**config.mk**
```make
export PLATFORM = ihp-sg13g2
export DESIGN_NAME = alu_arbiter
export DESIGN_NICKNAME = d
export VERILOG_FILES = /design/src/rtl/alu_arbiter_pkg.sv /design/src/rtl/alu_arbiter_rr_arbiter2.sv /design/src/rtl/alu_arbiter.sv
export SDC_FILE = /design/constraint.sdc
export NUM_CORES = 1
export LEC_CHECK = 0
export BUFFER_PORTS_ARGS = -buffer_cell sg13g2_buf_4
export CAP_MARGIN = 20
export CORE_MARGIN = 20
export CORE_UTILIZATION = 50
export DETAILED_ROUTE_END_ITERATION = 8
export HOLD_SLACK_MARGIN = 0.06
export PLACE_DENSITY = 0.82
export SYNTH_ARGS = -nofsm -noshare
export SYNTH_HDL_FRONTEND = slang
export SYNTH_SLANG_ARGS = --single-unit
export TNS_END_PERCENT = 5
```
**constraint.sdc**
```tcl
create_clock -name clock -period 1.3 [get_ports clock]
set_clock_uncertainty 0.05 [all_clocks]
set_input_delay 0.26 -clock clock [delete_from_list [all_inputs] [get_ports clock]]
set_output_delay 0.26 -clock clock [all_outputs]
set_load 0.1 [all_outputs]
```
**src/rtl/alu_arbiter_pkg.sv**
```systemverilog
// Shared types and constants for the two-port EX ALU arbiter.
// Opcode set matches the ALU control encoding used by the execute stage.
package alu_arbiter_pkg;

  localparam int DATA_W = 16;

  localparam logic [2:0] ALU_AND = 3'b000;
  localparam logic [2:0] ALU_OR  = 3'b001;
  localparam logic [2:0] ALU_ADD = 3'b010;
  localparam logic [2:0] ALU_SUB = 3'b110;
  localparam logic [2:0] ALU_SLT = 3'b111;

  typedef enum logic [1:0] {
    IDLE = 2'd0,
    EXEC = 2'd1,
    CAPT = 2'd2
  } state_t;

  function automatic logic op_ok(input logic [2:0] op);
    return op inside {ALU_AND, ALU_OR, ALU_ADD, ALU_SUB, ALU_SLT};
  endfunction

endpackage

```
**src/rtl/alu_arbiter_rr_arbiter2.sv**
```systemverilog
// Two-request round-robin grant with a one-bit priority pointer.
// The pointer names the port that wins a tie; it moves only on a grant.
module rr_arbiter2 (
  input  logic       clock,
  input  logic       reset_n,
  input  logic [1:0] req,
  input  logic       advance,
  output logic [1:0] grant
);

  logic pri;

  always_comb begin
    grant = 2'b00;
    unique case (1'b1)
      (req == 2'b11): grant = pri ? 2'b10 : 2'b01;
      (req == 2'b01): grant = 2'b01;
      (req == 2'b10): grant = 2'b10;
      default:        grant = 2'b00;
    endcase
  end

  always_ff @(posedge clock) begin
    if (!reset_n)
      pri <= 1'b0;
    else if (advance && (grant != 2'b00))
      pri <= grant[0];
  end

endmodule

```
**src/rtl/alu_arbiter.sv**
```systemverilog
// Shares the EX ALU between the execute path (port 0) and address path (port 1).
// Define ALU_ARBITER_OPCHECK_EN to reject unsupported opcodes with an err response.
module alu_arbiter
  import alu_arbiter_pkg::*;
#(
  parameter int WIDTH = DATA_W
) (
  input  logic             clock,
  input  logic             reset_n,
  input  logic             req0_valid,
  output logic             req0_ready,
  input  logic [WIDTH-1:0] req0_a,
  input  logic [WIDTH-1:0] req0_b,
  input  logic [2:0]       req0_op,
  input  logic             req1_valid,
  output logic             req1_ready,
  input  logic [WIDTH-1:0] req1_a,
  input  logic [WIDTH-1:0] req1_b,
  input  logic [2:0]       req1_op,
  output logic             rsp0_valid,
  output logic [WIDTH-1:0] rsp0_result,
  output logic             rsp0_zero,
  output logic             rsp0_err,
  output logic             rsp1_valid,
  output logic [WIDTH-1:0] rsp1_result,
  output logic             rsp1_zero,
  output logic             rsp1_err,
  output logic [WIDTH-1:0] alu_input1,
  output logic [WIDTH-1:0] alu_input2,
  output logic [2:0]       alu_control,
  input  logic [WIDTH-1:0] alu_result
);

  state_t           state;
  state_t           state_nxt;
  logic             owner;
  logic             bad;
  logic             idle;
  logic [1:0]       req;
  logic [1:0]       grant;
  logic             take;
  logic [WIDTH-1:0] sel_a;
  logic [WIDTH-1:0] sel_b;
  logic [2:0]       sel_op;
  logic             sel_bad;
  logic [WIDTH-1:0] cap_res;
  logic             cap_zero;

  assign idle = (state == IDLE);
  assign req  = {req1_valid, req0_valid} & {2{idle & reset_n}};
  assign take = |grant;

  rr_arbiter2 u_rr (
    .clock   (clock),
    .reset_n (reset_n),
    .req     (req),
    .advance (idle),
    .grant   (grant)
  );

  assign req0_ready = grant[0];
  assign req1_ready = grant[1];

  assign sel_a  = grant[1] ? req1_a  : req0_a;
  assign sel_b  = grant[1] ? req1_b  : req0_b;
  assign sel_op = grant[1] ? req1_op : req0_op;

`ifdef ALU_ARBITER_OPCHECK_EN
  assign sel_bad = !op_ok(sel_op);
`else
  assign sel_bad = 1'b0;
`endif

  // Rejected ops never reached the ALU, so report a zero result instead.
  assign cap_res  = bad ? '0 : alu_result;
  assign cap_zero = bad | (alu_result == '0);

  always_comb begin
    state_nxt = state;
    unique case (state)
      IDLE:    if (take) state_nxt = sel_bad ? CAPT : EXEC;
      EXEC:    state_nxt = CAPT;
      CAPT:    state_nxt = IDLE;
      default: state_nxt = IDLE;
    endcase
  end

  always_ff @(posedge clock) begin
    if (!reset_n) begin
      state       <= IDLE;
      owner       <= 1'b0;
      bad         <= 1'b0;
      alu_input1  <= '0;
      alu_input2  <= '0;
      alu_control <= '0;
      rsp0_valid  <= 1'b0;
      rsp0_result <= '0;
      rsp0_zero   <= 1'b0;
      rsp0_err    <= 1'b0;
      rsp1_valid  <= 1'b0;
      rsp1_result <= '0;
      rsp1_zero   <= 1'b0;
      rsp1_err    <= 1'b0;
    end else begin
      state      <= state_nxt;
      rsp0_valid <= 1'b0;
      rsp1_valid <= 1'b0;
      if (idle && take) begin
        owner <= grant[1];
        bad   <= sel_bad;
        if (!sel_bad) begin
          alu_input1  <= sel_a;
          alu_input2  <= sel_b;
          alu_control <= sel_op;
        end
      end
      if (state == CAPT) begin
        if (owner) begin
          rsp1_valid  <= 1'b1;
          rsp1_result <= cap_res;
          rsp1_zero   <= cap_zero;
          rsp1_err    <= bad;
        end else begin
          rsp0_valid  <= 1'b1;
          rsp0_result <= cap_res;
          rsp0_zero   <= cap_zero;
          rsp0_err    <= bad;
        end
      end
    end
  end

endmodule
```
# Word level (Yosys, flattened, before mapping)
# Cells that the tools add are included.
# op_classes
mux	9
n_eq_ne	6
add_sub_neg	0
magnitude_cmp	0
n_div	0
bitwise_logic	3
n_reduce_logical	9
shift	0
multipliers	0
# ops
op	n
16-bit 2-to-1 mux	2
16-bit logical NOT	1
2-bit equality test, second input constant	3
2-bit case mux with 3 select lines	1
2-bit AND reduction	3
2-bit by 1-bit equality test with 1-bit output, second input constant	2
2-bit 2-to-1 mux	2
2-bit case mux with 2 select lines	1
3-bit 2-to-1 mux	1
2-bit bitwise AND	1
1-bit logical AND	2
2-bit logical NOT	1
1-bit 2-to-1 mux	2
2-bit by 1-bit inequality test with 1-bit output, second input constant	1
2-bit nonzero test	1
2-bit OR reduction	1
1-bit bitwise AND	1
1-bit NOT	1
# word_totals
out_inout_bits	75
latchBits	0
mem_bits_rw	0
word_cells	39
n_memories	0
register_bits	75
mem_bits_ro	0
input_bits	90

# Logic depth before layout (Yosys ltp)
# Gate-level depths: netlist (run 1).
# depth
word_depth	8
mapped_depth	7
ltp_nobuf	4

# By module
# From an unflattened synthesis (run 1), not the netlist that was laid out.
# unflattened
hier_cells	304
area_unflattened_um2	6996.3
# by_module_without_submodules
module	area_each_um2	instances	cells_each
alu_arbiter	6874.7	1	294
rr_arbiter2	121.6	1	10

# Least setup slack after synthesis (run 1)
# Ideal clock, no wire load.
# synth_timing
path_type	input -> output
from	input req1_valid
to	output req0_ready
arrival_ps	1583
setup_slack_ps	-593
cell_stages	6
cell_sequence	nand2_1 > buf_2 > nand2_2 > buf_8 > buf_4 > nor3_1
# synth_between
elab_chain_cells	3
word_cells_on_any_way	5
# synth_lines
item	line_no	rtl
from (decl)	alu_arbiter.sv:15	input logic req1_valid,
2-bit bitwise AND (*)	alu_arbiter.sv:50	assign req = {req1_valid, req0_valid} & {2{idle & reset_n}};
2-bit equality test, or another cell as far along	alu_arbiter_rr_arbiter2.sv:18	(req == 2'b10): grant = 2'b10;
2-bit case mux with 3 select lines (*)	alu_arbiter_rr_arbiter2.sv:15	unique case (1'b1)
to (decl)	alu_arbiter.sv:11	output logic req0_ready,
# Mark *: on every way between the ends. The rest lies on a longest branch, timed or not.

# Worst setup path in the final report (run 1)
# layout_timing
from	register state[1]
to	output req1_ready
# layout_between
elab_chain_cells	5
word_cells_on_any_way	7
# layout_lines
item	line_no	rtl
from (decl)	alu_arbiter.sv:34	state_t state;
from (signal assigned)	alu_arbiter.sv:105	state <= state_nxt;
2-bit logical NOT (*)	alu_arbiter.sv:49	assign idle = (state == IDLE);
1-bit bitwise AND (*)	alu_arbiter.sv:50	
2-bit bitwise AND (*)	alu_arbiter.sv:50	
2-bit equality test, or another cell as far along	alu_arbiter_rr_arbiter2.sv:18	
2-bit case mux with 3 select lines (*)	alu_arbiter_rr_arbiter2.sv:15	
to (decl)	alu_arbiter.sv:16	output logic req1_ready,
# Marked as above.

==> flow_metrics.py, run 1 <==
metrics = {
    "outcome": {
        "status": "finished, violations left",
        "violations": "fanout limit, setup timing",
    },
    "drt": {
        "wl_mm": 17.80,
        "wl_metal2_mm": 9.326,
        "drc": 0,
        "first_iter_violations": 178,
        "avgRoutedWirePerCell_um": 26.11,
        "firstDrtPassIters": 4,
        "viasPerCell": 5.336,
        "route.metal3.wl_mm": 8.069,
        "dr_wl_metal4_um": 397,
        "vias": 3639,
        "antenna_left": 0,
    },
    "critical_path": {
        "critPathCapture": "req1_ready",
        "crit_slowest_cell": "dfrbpq_2",
        "path_class": "flip-flop to primary output",
        "cp_top_family": "simple AND/OR/NAND/NOR gates",
        "crit_buf_inv": 1,
        "critPathMaxFanout": 4,
        "rr_startpoint": "state[1]",
        "cp-startpoint": "state[1]",
        "start_kind": "flip-flop",
        "r2r_end": "alu_input2[15]",
        "crit_required_ns": 0.99,
        "cp_cell_sequence": "or2_2 > nor3_2 > and2_2 > buf_16",
        "cp-end-kind": "primary output",
        "r2r_cells": 8,
        "path_depth": 4,
        "max_stage_delay_ns": 0.18,
        "reg2reg_slack_ns": 0.09,
        "critPathArrivalTime_ns": 1.03,
    },
    "timing": {
        "drv_fanout": 1,
        "drv_slew": 0,
        "fmax_mhz": 745.2,
        "finalCritPeriodShare_pct": 103.2,
        "hold_viol_final": 0,
        "period_needed_ns": 1.342,
        "rsz0062_at_grt": "true",
        "setup_tns_ns": -0.04199,
        "slew_headroom_pct": 91.62,
        "setup_viol": 1,
        "tightest_slew_ns": 0.2101,
        "setup_slack_ns": -0.04199,
    },
    "die": {
        "fp.coreArea_mm2": 0.01317,
        "initial_core_util_pct": 51.53,
        "die_x_um": 156.5,
        "die_h_um": 156.5,
        "pin_count": 165,
        "well_tap_count": 0,
        "num_rows": 30,
        "dieArea_mm2": 0.02450,
    },
    "yosys": {
        "ys_warn_count": 1,
        "synth_seq_area_share_pct": 54.13,
        "synth_seq_cells": 75,
        "avgSynthCellArea_um2": 17.77,
        "synthDistinctLibCells": 25,
        "syn-cell-area_mm2": 0.006788,
        "syn_inst": 382,
    },
    "final_layout": {
        "syn2layout_area_growth_pct": 53.38,
        "layout_common_cells": "162 x buf_4, 94 x a21oi_1, 75 x tiehi",
        "diodes": 0,
        "layout_commonest_cell": "buf_4",
        "final_nets": 769,
        "drive_gt1_share_pct": 31.23,
    },
    "cts": {
        "insertion_delay_ns": 0.33,
        "clk_pin_slew_ns": 0.03,
        "cts.sinks": 75,
        "cts_tree": "done",
        "numCtsBuffers": 17,
        "clock-root-buffer": "buf_4",
        "clockBufferDepth": 2,
        "htreeDepth": 4,
    },
    "global_route": {
        "first_global_vias": 3838,
        "grt_pass1_wl_mm": 26.84,
        "grt-ovfl-total": 0,
        "antenna_found_initial": 0,
        "grt_max_degree": 17,
        "grtUsageTotal_pct": 9.985,
    },
    "place": {
        "globalplace.congestion": 0.6089,
        "port_buffers": 162,
        "hpwl_mm": 14.37,
    },
    "power_and_ir_drop": {
        "p_per_area_mw_per_mm2": 581.9,
        "p_total_mw": 6.058,
        "leakagePower_nw": 265.7,
        "peakVddDrop_uv": 17410,
    },
    "flow_run": {
        "max_cap_viol_count": 0,
    },
    "worst_hold_path": {
        "hold_path_class": "input pin to flip-flop",
    },
}
## timing repair
item / CTS / global route
pin swaps: 2 / 2
setup endpoints to repair: 2 / 5
hold endpoints to repair: 21 / 1
hold buffers: 15 / 1
setup buffers: 4 / 1
gates resized for setup: 5 / 2
## through the flow
step | cell area (um2) | cells | worst slack, ns | util, % | hold slack, ns
2_1_floorplan | 7394 | 457 | -0.08108 | - | 0.2091
3_3_place_gp | 9645 | 639 | 0.1058 | 73.22 | 0.2233
3_5_place_dp | 9645 | 639 | 0.03856 | 73.22 | 0.2276
4_1_cts | 10370 | 680 | -0.06579 | 78.76 | 0.06222
5_1_grt | 10410 | 682 | -0.1060 | 79.04 | 0.06103
6_report | 10410 | 682 | -0.04199 | 79.04 | 0.07139
## cell usage after synthesis
master / number / area [um2]
and2_1: 3 / 27.22
nor2_1: 6 / 43.55
buf_8: 14 / 330.2
buf_4: 7 / 101.6
nor3_2: 1 / 16.33
nor2b_2: 1 / 12.70
inv_2: 1 / 7.258
a21oi_2: 11 / 159.7
nor2b_1: 1 / 9.072
tiehi: 1 / 7.258
inv_1: 1 / 5.443
dfrbpq_1: 75 / 3674
buf_2: 7 / 63.50
tielo: 1 / 7.258
nor3_1: 2 / 18.14
and3_1: 35 / 444.5
nor4_1: 4 / 43.55
nand2_2: 2 / 21.77
o21ai_1: 39 / 353.8
buf_1: 9 / 65.32
a21oi_1: 94 / 852.8
or2_2: 1 / 10.89
nand4_1: 1 / 10.89
nand2b_1: 16 / 145.2
nand2_1: 49 / 355.6
## worst min path at each step
| stage | start | to | slack (ns) | cells past startpoint |
|---|---|---|---|---|
| 2_1_floorplan | state[1] | state[1] | 0.21 | 1 |
| 4_1_cts | alu_result[6] | rsp1_result[6] | 0.06 | 3 |
| 3_3_place_gp | state[1] | state[1] | 0.22 | 1 |
| 6_report | alu_result[6] | rsp1_result[6] | 0.07 | 3 |
| 5_1_grt | alu_result[6] | rsp1_result[6] | 0.06 | 3 |
| 3_5_place_dp | state[1] | state[1] | 0.23 | 1 |
## flip-flops by register name (all words and copies together), names as in the netlist, 2 cells and up
| register | cells |
|---|---|
| alu_control | 3 |
| alu_input1 | 16 |
| alu_input2 | 16 |
| rsp0_result | 16 |
| rsp1_result | 16 |
| state | 2 |
## cell families after synthesis
kind of cell,Yosys count,share of synthesized area [%]
compound gates,144,20.13
other cells,2,0.2138
flops,75,54.13
simple gates,122,17.08
buf+inv,39,8.447
## tightest hold or removal path, delay by kind of cell
kind | cells | cell delay (ns)
buf+inv | 1 | 0.07
compound gates | 1 | 0.05
simple gates | 1 | 0.04
## area by class of cell
type                       count  area [um2]
clock buffer                  17       391.9
clock inverter                 5       27.22
fill                         548        2762
inverter                       2       12.70
multi-input combinational    266        2542
sequential                    75        3678
tie                           77       558.8
timing repair buffer         240        3201
## layer usage
metal / global-route usage [%] / vias up / part of all wire, %
Metal2: 25.09 / 1662 / 52
Metal1: - / 1904 / -
Metal3: 15.93 / 71 / 45
Metal5: 0 / - / 0.062
Metal4: 0 / 2 / 2.2
## where the power goes
group          total [mW]  switching (mW)  internal [mW]
sequential           3.34          0.0512           3.29
clock                1.54           0.605          0.937
combinational        1.18           0.747          0.430
No activity file was read; power rests on OpenSTA's default activity.
==> inputs of run 2 (changes only) <==
==> constraint.sdc (replaced) <==
create_clock -name clock -period 1.3 [get_ports clock]
set_clock_uncertainty 0.05 [all_clocks]
set_input_delay 0.195 -clock clock [delete_from_list [all_inputs] [get_ports clock]]
set_output_delay 0.195 -clock clock [all_outputs]
set_load 0.1 [all_outputs]
==> flow_metrics.py, run 2 (same netlist as run 1, synthesis figures left out) <==
metrics = {
    "place": {
        "dp.cells": 638,
        "place_area_mm2": 0.009584,
        "port_buffers": 162,
        "globalplace.congestion": 0.5872,
        "hpwl_mm": 13.87,
    },
    "outcome": {
        "status": "finished, violations left",
        "violations": "fanout limit",
    },
    "drt": {
        "antenna_left": 0,
        "drc": 0,
        "dr_wl_metal4_um": 645,
        "avgRoutedWirePerCell_um": 25.74,
        "wl_mm": 18.40,
        "viasPerCell": 5.294,
        "wl_metal2_mm": 9.627,
        "vias": 3785,
        "first_iter_violations": 207,
        "route.metal3.wl_mm": 8.123,
        "firstDrtPassIters": 4,
    },
    "flow_run": {
        "max_cap_viol_count": 0,
    },
    "global_route": {
        "grt_pass1_wl_mm": 28.25,
        "grtUsageTotal_pct": 10.39,
        "grt_max_degree": 17,
        "first_global_vias": 4076,
        "grt-ovfl-total": 0,
        "antenna_found_initial": 0,
    },
    "die": {
        "fp.coreArea_mm2": 0.01317,
        "die_x_um": 156.5,
        "die_h_um": 156.5,
        "num_rows": 30,
        "pin_count": 165,
        "initial_core_util_pct": 51.53,
        "dieArea_mm2": 0.02450,
        "well_tap_count": 0,
    },
    "final_layout": {
        "layout_common_cells": "161 x buf_4, 94 x a21oi_1, 75 x tiehi",
        "final_cell_area_mm2": 0.01091,
        "final_nets": 802,
        "fin_cells": 715,
        "drive_gt1_share_pct": 29.37,
        "syn2layout_area_growth_pct": 60.79,
        "diodes": 0,
        "layout_commonest_cell": "buf_4",
    },
    "critical_path": {
        "critPathMaxFanout": 4,
        "cp-end-kind": "primary output",
        "rr_startpoint": "state[1]",
        "start_kind": "flip-flop",
        "critPathArrivalTime_ns": 1.03,
        "path_class": "flip-flop to primary output",
        "crit_required_ns": 1.05,
        "cp-startpoint": "state[0]",
        "r2r_end": "rsp0_result[3]",
        "r2r_cells": 7,
        "reg2reg_slack_ns": 0.09,
    },
    "cts": {
        "clock-root-buffer": "buf_4",
        "insertion_delay_ns": 0.33,
        "numCtsBuffers": 17,
        "clockBufferDepth": 2,
        "htreeDepth": 4,
        "cts.sinks": 75,
        "clk_pin_slew_ns": 0.03,
        "cts_tree": "done",
    },
    "worst_hold_path": {
        "min_to": "alu_control[2]",
        "min-delay-start": "req1_op[2]",
        "hold_path_class": "input pin to flip-flop",
        "holdPathStages": 3,
    },
    "timing": {
        "setup_viol": 0,
        "drv_slew": 0,
        "rsz0062_at_grt": "true",
        "finalCritPeriodShare_pct": 98.32,
        "period_needed_ns": 1.278,
        "fmax_mhz": 782.4,
        "slew_headroom_pct": 89.37,
        "drv_fanout": 1,
        "tightest_slew_ns": 0.2667,
        "hold_viol_final": 0,
        "setup_tns_ns": 0,
    },
    "power_and_ir_drop": {
        "p_total_mw": 6.109,
        "p_per_area_mw_per_mm2": 559.7,
        "peakVddDrop_uv": 5009,
        "leakagePower_nw": 255.4,
    },
}
run 2: how the worst max path moves through the flow:
stage / end / slack [ns]
floorplan: req0_ready / 0.005
global placement: alu_input2[1] / 0.13
detailed placement: rsp0_result[2] / -0.15
CTS: req1_ready / -0.03
global route: req1_ready / -0.05
finish: req1_ready / 0.02
run 2: power by group:
part	switching [mW]	internal [mW]	total (mW)
clock	0.606	0.937	1.54
sequential	0.0531	3.29	3.34
combinational	0.755	0.469	1.22
run 2: metrics by stage:
| stage | worst slack [ns] | hold WS [ns] | utilization, % |
|---|---|---|---|
| after floorplan | 0.005051 | 0.2091 | - |
| after global placement | 0.1344 | 0.2221 | 72.64 |
| after detailed placement | -0.1483 | 0.2321 | 72.75 |
| after CTS | -0.03074 | 0.06182 | 82.70 |
| after global routing | -0.04586 | 0.06711 | 82.85 |
| final | 0.02190 | 0.06961 | 82.85 |
run 2: metal layers:
layer	part of all wire (%)	track usage, %
Metal4	3.5	0.3989
Metal2	52	26.93
Metal3	44	15.62
Metal5	0.027	0
run 2: cell type report:
class | count | area (um2)
clock inverter | 5 | 27.22
fill | 452 | 2259
multi-input combinational | 266 | 2537
sequential | 75 | 3678
timing repair buffer | 273 | 3709
inverter | 2 | 12.70
tie | 77 | 558.8
clock buffer | 17 | 391.9
run 2: worst max-delay path: stages (launching register included):
cell and delay (ns):
dfrbpq_2 0.20, or2_2 0.15, nor3_2 0.11, and2_1 0.13, buf_8 0.11
run 2: repair_timing:
action                     in CTS  in global routing
setup buffers                   2                  2
gates resized for setup         6                  2
setup endpoints to repair       6                 12
hold buffers                   52                  0
hold endpoints to repair       66                  0
pin swaps                       2                  1
==> inputs of run 3 (changes only) <==
--- a/config.mk
+++ b/config.mk
@@ -14,5 +14,6 @@
 export PLACE_DENSITY = 0.82
 export SYNTH_ARGS = -nofsm -noshare
 export SYNTH_HDL_FRONTEND = slang
+export SYNTH_HIERARCHICAL = 1
 export SYNTH_SLANG_ARGS = --single-unit
 export TNS_END_PERCENT = 5
==> flow_metrics.py, run 3 <==
metrics = {
    "yosys": {
        "ys.flop_type": "dfrbpq_1",
        "synth.area.top_cells": "dfrbpq_1 53%, mux2_1 19%, and2_1 9.6%",
        "synth_seq_cells": 75,
        "avgSynthCellArea_um2": 23.01,
        "syn_inst": 304,
        "synth_top_area_share_pct": 52.52,
        "ys_warn_count": 4,
        "synth_top_cell_by_area": "dfrbpq_1",
        "synthDistinctLibCells": 24,
        "yosys-top-cells-count": "75 x dfrbpq_1, 74 x and2_1, 72 x mux2_1",
        "synth.most_common_cell": "dfrbpq_1",
        "syn-cell-area_mm2": 0.006996,
        "synth_seq_area_share_pct": 52.52,
    },
    "critical_path": {
        "critPathMaxFanout": 8,
        "start_kind": "flip-flop",
        "max_stage_delay_ns": 0.18,
        "critPathArrivalTime_ns": 1.66,
        "crit_slowest_cell": "dfrbpq_1",
        "cp_cell_sequence": "nor2_2 > and2_1 > and2_1 > nand2b_1 > and2_2 > buf_1 > nor2_2 > nor2b_2 > buf_8 > buf_8 > mux2_1 > and2_1",
        "crit_required_ns": 1.46,
        "path_class": "flip-flop to flip-flop",
        "crit_top_cell": "and2_1",
        "cp-end-kind": "flip-flop",
    },
    "cts": {
        "insertion_delay_ns": 0.33,
        "clockBufferDepth": 2,
        "numCtsBuffers": 17,
        "htreeDepth": 4,
        "clk_pin_slew_ns": 0.03,
        "cts_tree": "done",
        "clock-root-buffer": "buf_4",
        "cts.sinks": 75,
    },
    "final_layout": {
        "diodes": 0,
        "syn2layout_area_growth_pct": 51.97,
        "layout_common_cells": "162 x buf_4, 75 x tiehi, 74 x dfrbpq_1",
        "final_nets": 679,
        "nFillCells": 532,
        "utilization_pct": 79.40,
        "layout_commonest_cell": "buf_4",
        "drive_gt1_share_pct": 40.37,
    },
    "power_and_ir_drop": {
        "peakVddDrop_uv": 21610,
        "p_per_area_mw_per_mm2": 583.5,
        "p_total_mw": 6.204,
        "leakagePower_nw": 277.5,
    },
    "global_route": {
        "first_global_vias": 3255,
        "antenna_found_initial": 0,
        "grt_max_degree": 17,
        "grt-ovfl-total": 0,
        "grt_pass1_wl_mm": 23.10,
        "grtUsageTotal_pct": 8.499,
    },
    "drt": {
        "avgRoutedWirePerCell_um": 25.95,
        "antenna_left": 0,
        "route.metal3.wl_mm": 6.615,
        "vias": 2859,
        "dr_wl_metal4_um": 160,
        "viasPerCell": 4.829,
        "wl_mm": 15.36,
        "firstDrtPassIters": 4,
        "drc": 0,
        "first_iter_violations": 97,
        "wl_metal2_mm": 8.580,
    },
    "timing": {
        "setup_viol": 38,
        "finalCritPeriodShare_pct": 115.4,
        "slew_headroom_pct": 89.80,
        "setup_tns_ns": -5.856,
        "period_needed_ns": 1.500,
        "drv_fanout": 1,
        "rsz0062_at_grt": "true",
        "hold_viol_final": 0,
        "drv_slew": 0,
        "setup_slack_ns": -0.1999,
        "fmax_mhz": 666.7,
        "tightest_slew_ns": 0.2558,
    },
    "worst_hold_path": {
        "hold_path_class": "input pin to flip-flop",
    },
    "die": {
        "dieArea_mm2": 0.02506,
        "fp.coreArea_mm2": 0.01339,
        "pin_count": 165,
        "well_tap_count": 0,
        "die_h_um": 158.3,
        "die_x_um": 158.3,
        "num_rows": 30,
        "initial_core_util_pct": 52.25,
    },
    "flow_run": {
        "max_cap_viol_count": 0,
    },
    "place": {
        "port_buffers": 162,
        "hpwl_mm": 12.89,
        "globalplace.congestion": 0.5667,
    },
    "outcome": {
        "violations": "fanout limit, setup timing",
        "status": "finished, violations left",
    },
}
## run 3: cell count changes in the layout (fill, tap and decap cells not counted), sizes merged, moves of 8 or more
cell         previous run  this run
dlygate4sd3            52         1
nand2b                 16         2
nand2                  51         4
and3                   35         0
o21ai                  39         3
and2                    3        74
buf                   238       230
mux2                    0       102
a21oi                 105         3
## run 3: critical path, delay by kind of cell (launching register included)
family	cells	cell delay [ns]
flip-flops	1	0.18
buffers and inverters	3	0.26
AND/OR/NAND/NOR	8	0.75
multiplexers	1	0.14
## run 3: metrics by stage
step | cells | worst slack [ns] | hold slack, ns | cell area (um2)
after CTS | 589 | -0.1846 | 0.06390 | 10510
after global placement | 558 | -0.06183 | 0.2544 | 9879
final | 592 | -0.1999 | 0.07566 | 10630
after global routing | 592 | -0.2781 | 0.06107 | 10630
after detailed placement | 558 | -0.1534 | 0.2742 | 9879
after floorplan | 378 | -0.3456 | 0.2041 | 7541
## run 3: cell type report
class	instances	area [um2]	share of cell area [%]
clock buffers	17	391.9	3.686
flip-flops and latches	75	3676	34.57
inverters	1	5.443	0.05119
repair buffers	214	3128	29.42
clock inverters	5	27.22	0.2560
tie cells	77	558.8	5.256
multi-input cells	203	2845	26.76
## run 3: worst paths after layout
check             depth (start not counted)             to     startpoint  slack [ns]
hold reg to reg                           2      rsp0_zero      rsp0_zero        0.29
setup / recovery                         12  alu_input2[9]       state[1]       -0.20
setup reg to reg                         12  alu_input2[9]       state[1]       -0.20
hold / removal                            4      rsp0_zero  alu_result[6]        0.08
## run 3: repair_timing
item | CTS | global route
resized for setup | 11 | 11
endpoints found under the setup margin | 37 | 43
hold buffers | 0 | 1
hold endpoints to repair | 0 | 2
pin swaps | 4 | 3
setup buffers | 9 | 2
## run 3: cells by family (layout without fill, tap and decap cells)
logic type	count (synthesis)	after routing	share of synthesized area (%)
flops	75	75	52.52
compound gates	7	7	0.9331
other cells	3	77	0.3112
buf+inv	23	237	6.613
mux	102	102	27.23
simple gates	94	94	12.40
## run 3: where the power goes
| part | switching, mW | total (mW) | internal (mW) |
|---|---|---|---|
| Clock | 0.590 | 1.53 | 0.938 |
| Sequential | 0.0469 | 3.33 | 3.29 |
| Combinational | 0.697 | 1.34 | 0.646 |
## run 3: per-layer routing
layer	global-route usage, %	share of wire, %	up-vias
Metal5	0	0.026	-
Metal4	0.1295	1.0	2
Metal3	13.44	43	21
Metal2	21.31	56	1242
Metal1	-	-	1594
